$ cat config.mk
export PLATFORM = ihp-sg13g2
export DESIGN_NAME = iob_cfg_loader
export DESIGN_NICKNAME = d
export VERILOG_FILES = /design/src/rtl/iob_cfg_loader.sv
export SDC_FILE = /design/constraint.sdc
export NUM_CORES = 1
export LEC_CHECK = 0
export ABC_CLOCK_PERIOD_IN_PS = 1900
export BUFFER_PORTS_ARGS = -buffer_cell sg13g2_buf_2
export CORE_ASPECT_RATIO = 0.75
export CORE_MARGIN = 20
export CORE_UTILIZATION = 55
export DETAILED_ROUTE_END_ITERATION = 6
export PLACE_DENSITY_LB_ADDON = 0.1
export SLEW_MARGIN = 20
export SYNTH_ARGS = -nofsm -noshare
export SYNTH_HDL_FRONTEND = slang
export SYNTH_SLANG_ARGS = --single-unit
$ cat constraint.sdc
create_clock -name IOCLK -period 1.9 [get_ports IOCLK]
set_input_delay 0.57 -clock IOCLK [delete_from_list [all_inputs] [get_ports IOCLK]]
set_output_delay 0.57 -clock IOCLK [all_outputs]
set_load 0.05 [all_outputs]
$ cat src/rtl/iob_cfg_loader.sv
// iob_cfg_loader: serial configuration writer for a bank of I/O blocks.
// Hunts for a sync word in a bit-serial stream, stages one frame of per-IOB
// control bits, checks its parity and then drives TSMUX/DORREG to the bank.
//
// state | meaning
// HUNT  | shift bits in, wait for SYNC_WORD
// LOAD  | capture NUM_IOB*CFG_BITS payload bits into staging
// CHECK | compare the parity bit with the running XOR of the payload
// APPLY | copy staging to the outputs, pulse CFG_DONE next cycle
module iob_cfg_loader #(
  parameter int          NUM_IOB   = 4,
  parameter logic [7:0]  SYNC_WORD = 8'hA5,
  parameter int          CFG_BITS  = 3
) (
  input  logic                 IOCLK,
  input  logic                 RST_N,
  input  logic                 SDI,
  input  logic                 SDI_VALID,
  input  logic                 CFG_ABORT,
  output logic [2*NUM_IOB-1:0] TSMUX_CFG,
  output logic [NUM_IOB-1:0]   DORREG_CFG,
  output logic                 CFG_DONE,
  output logic                 CFG_ERR,
  output logic                 BUSY
);

  localparam int PAY_BITS = NUM_IOB * CFG_BITS;
  localparam int CNT_W    = $clog2(PAY_BITS + 1);
  localparam logic [CNT_W-1:0] CNT_LAST = CNT_W'(PAY_BITS - 1);

  typedef enum logic [1:0] {HUNT, LOAD, CHECK, APPLY} state_t;

  state_t               state, state_nxt;
  logic [7:0]           sync_sr;
  logic [7:0]           sync_shift;
  logic                 sync_hit;
  logic [CNT_W-1:0]     bit_cnt;
  logic                 par_acc;
  logic [PAY_BITS-1:0]  stg;
  logic [2*NUM_IOB-1:0] tsmux_stg;
  logic [NUM_IOB-1:0]   dorreg_stg;

  assign sync_shift = {sync_sr[6:0], SDI};
  assign sync_hit   = SDI_VALID && (sync_shift == SYNC_WORD);
  assign BUSY       = (state == LOAD) || (state == CHECK);

  // Unpack staging: per IOB the stream order is DORREG, TSMUX[0], TSMUX[1].
  always_comb begin
    tsmux_stg  = '0;
    dorreg_stg = '0;
    for (int i = 0; i < NUM_IOB; i++) begin
      dorreg_stg[i]     = stg[CFG_BITS*i];
      tsmux_stg[2*i]    = stg[CFG_BITS*i + 1];
      tsmux_stg[2*i+1]  = stg[CFG_BITS*i + 2];
    end
  end

  // State register.
  always_ff @(posedge IOCLK or negedge RST_N) begin
    if (!RST_N) state <= HUNT;
    else        state <= state_nxt;
  end

  // Next-state logic; abort overrides everything, SDI_VALID=0 stalls.
  always_comb begin
    state_nxt = state;
    if (CFG_ABORT) begin
      state_nxt = HUNT;
    end else begin
      case (state)
        HUNT:    if (sync_hit) state_nxt = LOAD;
        LOAD:    if (SDI_VALID && (bit_cnt == CNT_LAST)) state_nxt = CHECK;
        CHECK:   if (SDI_VALID) state_nxt = (SDI == par_acc) ? APPLY : HUNT;
        APPLY:   state_nxt = HUNT;
        default: state_nxt = HUNT;
      endcase
    end
  end

  // Datapath: sync shifter, bit counter, parity, staging, outputs and pulses.
  always_ff @(posedge IOCLK or negedge RST_N) begin
    if (!RST_N) begin
      sync_sr    <= '0;
      bit_cnt    <= '0;
      par_acc    <= 1'b0;
      stg        <= '0;
      TSMUX_CFG  <= '0;
      DORREG_CFG <= '0;
      CFG_DONE   <= 1'b0;
      CFG_ERR    <= 1'b0;
    end else begin
      CFG_DONE <= 1'b0;
      CFG_ERR  <= 1'b0;
      if (CFG_ABORT) begin
        sync_sr <= '0;
        bit_cnt <= '0;
        par_acc <= 1'b0;
      end else begin
        case (state)
          HUNT: begin
            if (sync_hit) begin
              // Start the next hunt from a clean register once a frame begins.
              sync_sr <= '0;
              bit_cnt <= '0;
              par_acc <= 1'b0;
            end else if (SDI_VALID) begin
              sync_sr <= sync_shift;
            end
          end
          LOAD: begin
            if (SDI_VALID) begin
              stg[bit_cnt] <= SDI;
              bit_cnt      <= bit_cnt + CNT_W'(1);
              par_acc      <= par_acc ^ SDI;
            end
          end
          CHECK: begin
            if (SDI_VALID && (SDI != par_acc)) CFG_ERR <= 1'b1;
          end
          APPLY: begin
            TSMUX_CFG  <= tsmux_stg;
            DORREG_CFG <= dorreg_stg;
            CFG_DONE   <= 1'b1;
          end
          default: ;
        endcase
      end
    end
  end

endmodule
**After elaboration in Yosys (flattened, before gate mapping)**

Cells that the tools add are included.

- $mul: 0
- $add $sub $neg: 1
- Shift operators: 0
- $lt $le $gt $ge: 2
- Reductions and logical operators: 14
- Bitwise operators: 2
- Div/mod/pow operators: 0
- Equality and inequality tests: 11
- Mux-type cells: 26

Operators by type and width:

| cell | number |
|---|---|
| two-way mux 7 bit | 4 |
| bitwise mux 12 bit | 1 |
| two-way mux 4 bit | 3 |
| two-way mux 2 bit | 5 |
| two-way mux 1 bit | 9 |
| inequality test 3 bit (second input constant) | 3 |
| AND reduction 3 bit | 3 |
| equality test 8 bit (second input constant) | 1 |
| one-hot mux 2 bit (4 select lines) | 1 |
| one-hot mux 4 bit (2 select lines) | 1 |
| nonzero test 3 bit | 2 |
| less-than comparator 4 x 5 -> 1 bit (second input constant) | 1 |
| adder 4 x 1 -> 4 bit (second input constant) | 1 |
| demux 1 bit (select 4 bit) | 1 |
| equality test 2 bit (second input constant) | 2 |
| equality test 4 bit (second input constant) | 1 |
| greater-or-equal comparator 4 x 1 -> 1 bit (second input constant) | 1 |
| logical AND 1 bit | 4 |
| AND reduction 2 bit | 2 |
| inequality test 3 x 2 -> 1 bit (second input constant) | 1 |
| equality test 2 x 1 -> 1 bit (second input constant) | 1 |
| zero test 2 bit | 1 |
| one-hot mux 1 bit (2 select lines) | 1 |
| nonzero test 2 bit | 1 |
| 5 further kinds | 5 |

- RAM bits: 0
- Memories: 0
- Input bits: 5
- Register bits after elaboration: 40
- Output and inout port bits: 15
- Memory bits (read-only): 0
- Bits in latches: 0

**Longest topological paths before layout**

- Word-level depth: 5
- Mapped depth: 6
- Depth with buffers taken out: 4

**Worst setup path before layout**

OpenSTA, ideal clock, no wires.

- Kind: input port to flip-flop
- From: in SDI
- To: reg state[0]
- Setup slack: 0.593 ns
- Cell stages on the path: 6
- Arrival time: 1.169 ns
- Path buffers: 2
- Path through: buf_2 -> and2_1 -> nand4_1 -> buf_2 -> or2_1 -> a221oi_1

- Word-level cells in the longest chain between the ends: 5
- Elaborated cells on any way between the ends: 9
- Those cells by class: eq/ne (3); mux (4); reduce/logical (2)

Ends and longest elaborated chain:

| what | RTL line | source |
|---|---|---|
| start, declared | 17 | `input logic SDI,` |
| equality test 1 bit | 73 | `CHECK: if (SDI_VALID) state_nxt = (SDI == par_acc) ? APPLY : HUNT;` |
| two-way mux 2 bit (2 in a row) | 73 |  |
| one-hot mux 2 bit (4 select lines) | 70 | `case (state)` |
| two-way mux 2 bit | 67 | `if (CFG_ABORT) begin` |
| end signal, assigned | 61 | `else state <= state_nxt;` |
| end, declared | 33 | `state_t state, state_nxt;` |

Parallel ways exist; a longest one is shown, timed or not. The select of a mux whose other input is x is not followed.
A chain may end at the register's enable or synchronous reset.

**Final worst setup path**

- From: reg state[0]
- To: out BUSY

- Word-level cells in the longest chain between the ends: 2
- Elaborated cells on any way between the ends: 3
- Those cells by class: eq/ne (2); reduce/logical (1)

Ends and longest elaborated chain:

| what | RTL line | source |
|---|---|---|
| equality test 2 x 1 -> 1 bit / equality test 2 bit (equally long branches) | 45 | `assign BUSY = (state == LOAD) \|\| (state == CHECK);` |
| logical OR 1 bit (*) | 45 |  |
| end, declared | 24 | `output logic BUSY` |

Mark *: on every way between the ends. The rest lies on a longest branch, timed or not.

==> flow_summary.toml <==
[cells_and_area]
area_delta_synth_final_pct = 9.83
num_antenna_cells = 0
multi_input_area_um2 = 1310
stdcell_count = 206
regArea_um2 = 1960
final_nets = 213
layout_commonest_cell = "dfrbpq_1"
final_area_um2 = 3730
utilization = 0.643
layout-drive-gt1-share = 0.155
layout_common_cells = "dfrbpq_1 (40), mux2_1 (24), nand2_1 (20), buf_2 (19), buf_1 (15)"
num-fill-cells = 293

[yosys]
synth_cells = 173
yosysWarnings = 1
syn_nets = 178
yosysSeqAreaShare = 0.577
synth_area_um2 = 3400
syn_avg_cell_area_um2 = 19.6
ys_ff_latch = 40
synth_cell_type_count = 24

[drt]
vias = 1348
initialDrtViolationCount = 67
routed_wl_um = 5360
metal4RoutedLength_um = 133
routedWlPerCell_um = 26.0
ant_nets = 0
drcViolationCount = 0
wl_metal2_um = 2660
via_per_inst = 6.54
metal3_length_um = 2570
dr.pass1.iters = 4

[die]
taps = 0
die_x_um = 131
rows = 17
die_h_um = 108
boundaryPins = 20
core-area_um2 = 5800
fp.dieArea_um2 = 14100
initial_core_util = 0.586

[sta]
worst_slack_ns = 0.421
fin_skew_ns = 0.00387
drv_fanout = 0
hold_viol = 0
timing.final.crit_share = 0.779
worst_pin_slew_ns = 0.381
maxSlewViolCount = 0
fin_hold_ws_ns = 0.307
rsz0062_at_grt = "false"
slew_headroom = 0.848
max_clock_freq_mhz = 676
setup_viol = 0
min_period_ns = 1.48
fin_tns_setup_ns = 0

[clock_network]
postCtsHoldBufs = 0
cts_buffers = 9
insertion_delay_ns = 0.23
cts.sink_count = 40
cts_resized = 0
postCtsSetupRepairBufs = 0
root_buffer = "buf_4"
clk_pin_slew_worst_paths_ns = 0.04
clock_path_buffers = 2
cts_tree = "built"
htreeDepth = 3

[worst_setup_path]
critical_path_class = "reg -> out"
crit_fanout = 6
end_kind = "primary output"
required_ns = 1.33
worstSetupStartpointType = "flop"
worstPathArrival_ns = 0.91

[global_route]
grt_max_degree = 9
grt_pass1_vias = 1466
grt_pass1_wl_um = 8820
antenna_found_initial = 0
grt_overflow_total = 0
grtUsageTotal = 0.0556

[placed_design]
hpwl_um = 4070
port_buffers = 19
place_inst = 197
dpl_cell_area_um2 = 3600
place_ws_ns = 0.406
place_congestion = 0.506

[outcome]
run_status = "finished, final reports clean"

[pwr]
pwr_density_cell_nw_per_um2 = 409
leakagePower_nw = 147
finalPower_mw = 1.52
ir_drop_uv = 2870

[job]
drv_cap = 0

[worst_hold_path]
hold_class = "reg -> reg"
## area by class of cell
type / instances / area share
flip-flops and latches: 40 / 0.525
multi-input cells: 118 / 0.352
repair buffers: 35 / 0.0817
clock buffers: 9 / 0.0350
inverters: 4 / 0.00584
## cells in the mapped netlist (all sizes together)
library cell | instances | area, um^2
nand4 | 1 | 10.9
a221oi | 3 | 43.5
nand2 | 20 | 145
o21ai | 3 | 27.2
a22oi | 3 | 32.5
nand3b | 3 | 38.1
inv | 4 | 21.8
buf | 11 | 102
xor2 | 1 | 14.5
and2 | 2 | 18.1
mux2 | 24 | 435
nor2b | 7 | 63.5
dfrbpq | 40 | 1960
nand3 | 5 | 45.4
nor4 | 5 | 65.3
nor2 | 7 | 50.8
nor3 | 8 | 87.1
nand2b | 10 | 90.7
or2 | 3 | 27.2
a21oi | 13 | 118
## critical path, cell delays in order, from the launching register on
cell and delay (ns):
dfrbpq_1 0.24, buf_1 0.13, nand2b_1 0.11, nand2b_1 0.06, buf_2 0.15
## path summary, 6_finish.rpt
path / cells after the start / end / slack [ns] / start
worst min register to register: 2 / sync_sr[6] / 0.31 / sync_sr[6]
worst max-delay path: 4 / BUSY / 0.42 / state[0]
worst max register to register: 5 / stg[2] / 0.62 / state[0]
worst min-delay path: 2 / sync_sr[6] / 0.31 / sync_sr[6]
max in group asynchronous: 3 / DORREG_CFG[2] / 0.81 / RST_N
min in group asynchronous: 1 / stg[11] / 0.57 / RST_N
## cell families after synthesis
group / share of synthesized area
AO/OA/AOI/OAI: 0.0651
XOR/XNOR: 0.00427
flip-flops: 0.577
buffers and inverters: 0.0363
multiplexers: 0.128
AND/OR/NAND/NOR: 0.189
## metal layers
layer / part of all wire / GRT usage / up-vias
Metal5: 0 / 0 / -
Metal1: - / - / 701
Metal3: 0.48 / 0.0948 / 32
Metal2: 0.50 / 0.132 / 615
Metal4: 0.025 / 0 / 0
## state kept, by name, indices dropped and copies added, names as in the netlist
| signal | flops |
|---|---|
| stg | 12 |
| TSMUX_CFG | 8 |
| sync_sr | 7 |
| CFG_ERR | 1 |
| bit_cnt | 4 |
| DORREG_CFG | 4 |
| CFG_DONE | 1 |
| state | 2 |
| par_acc | 1 |
## power by group
group | switching, mW | internal, mW | total [mW]
Clock | 0.175 | 0.173 | 0.348
Sequential | 0.000945 | 1.14 | 1.14
Combinational | 0.0274 | 0.00958 | 0.0370
No activity file was read; power rests on OpenSTA's default activity.
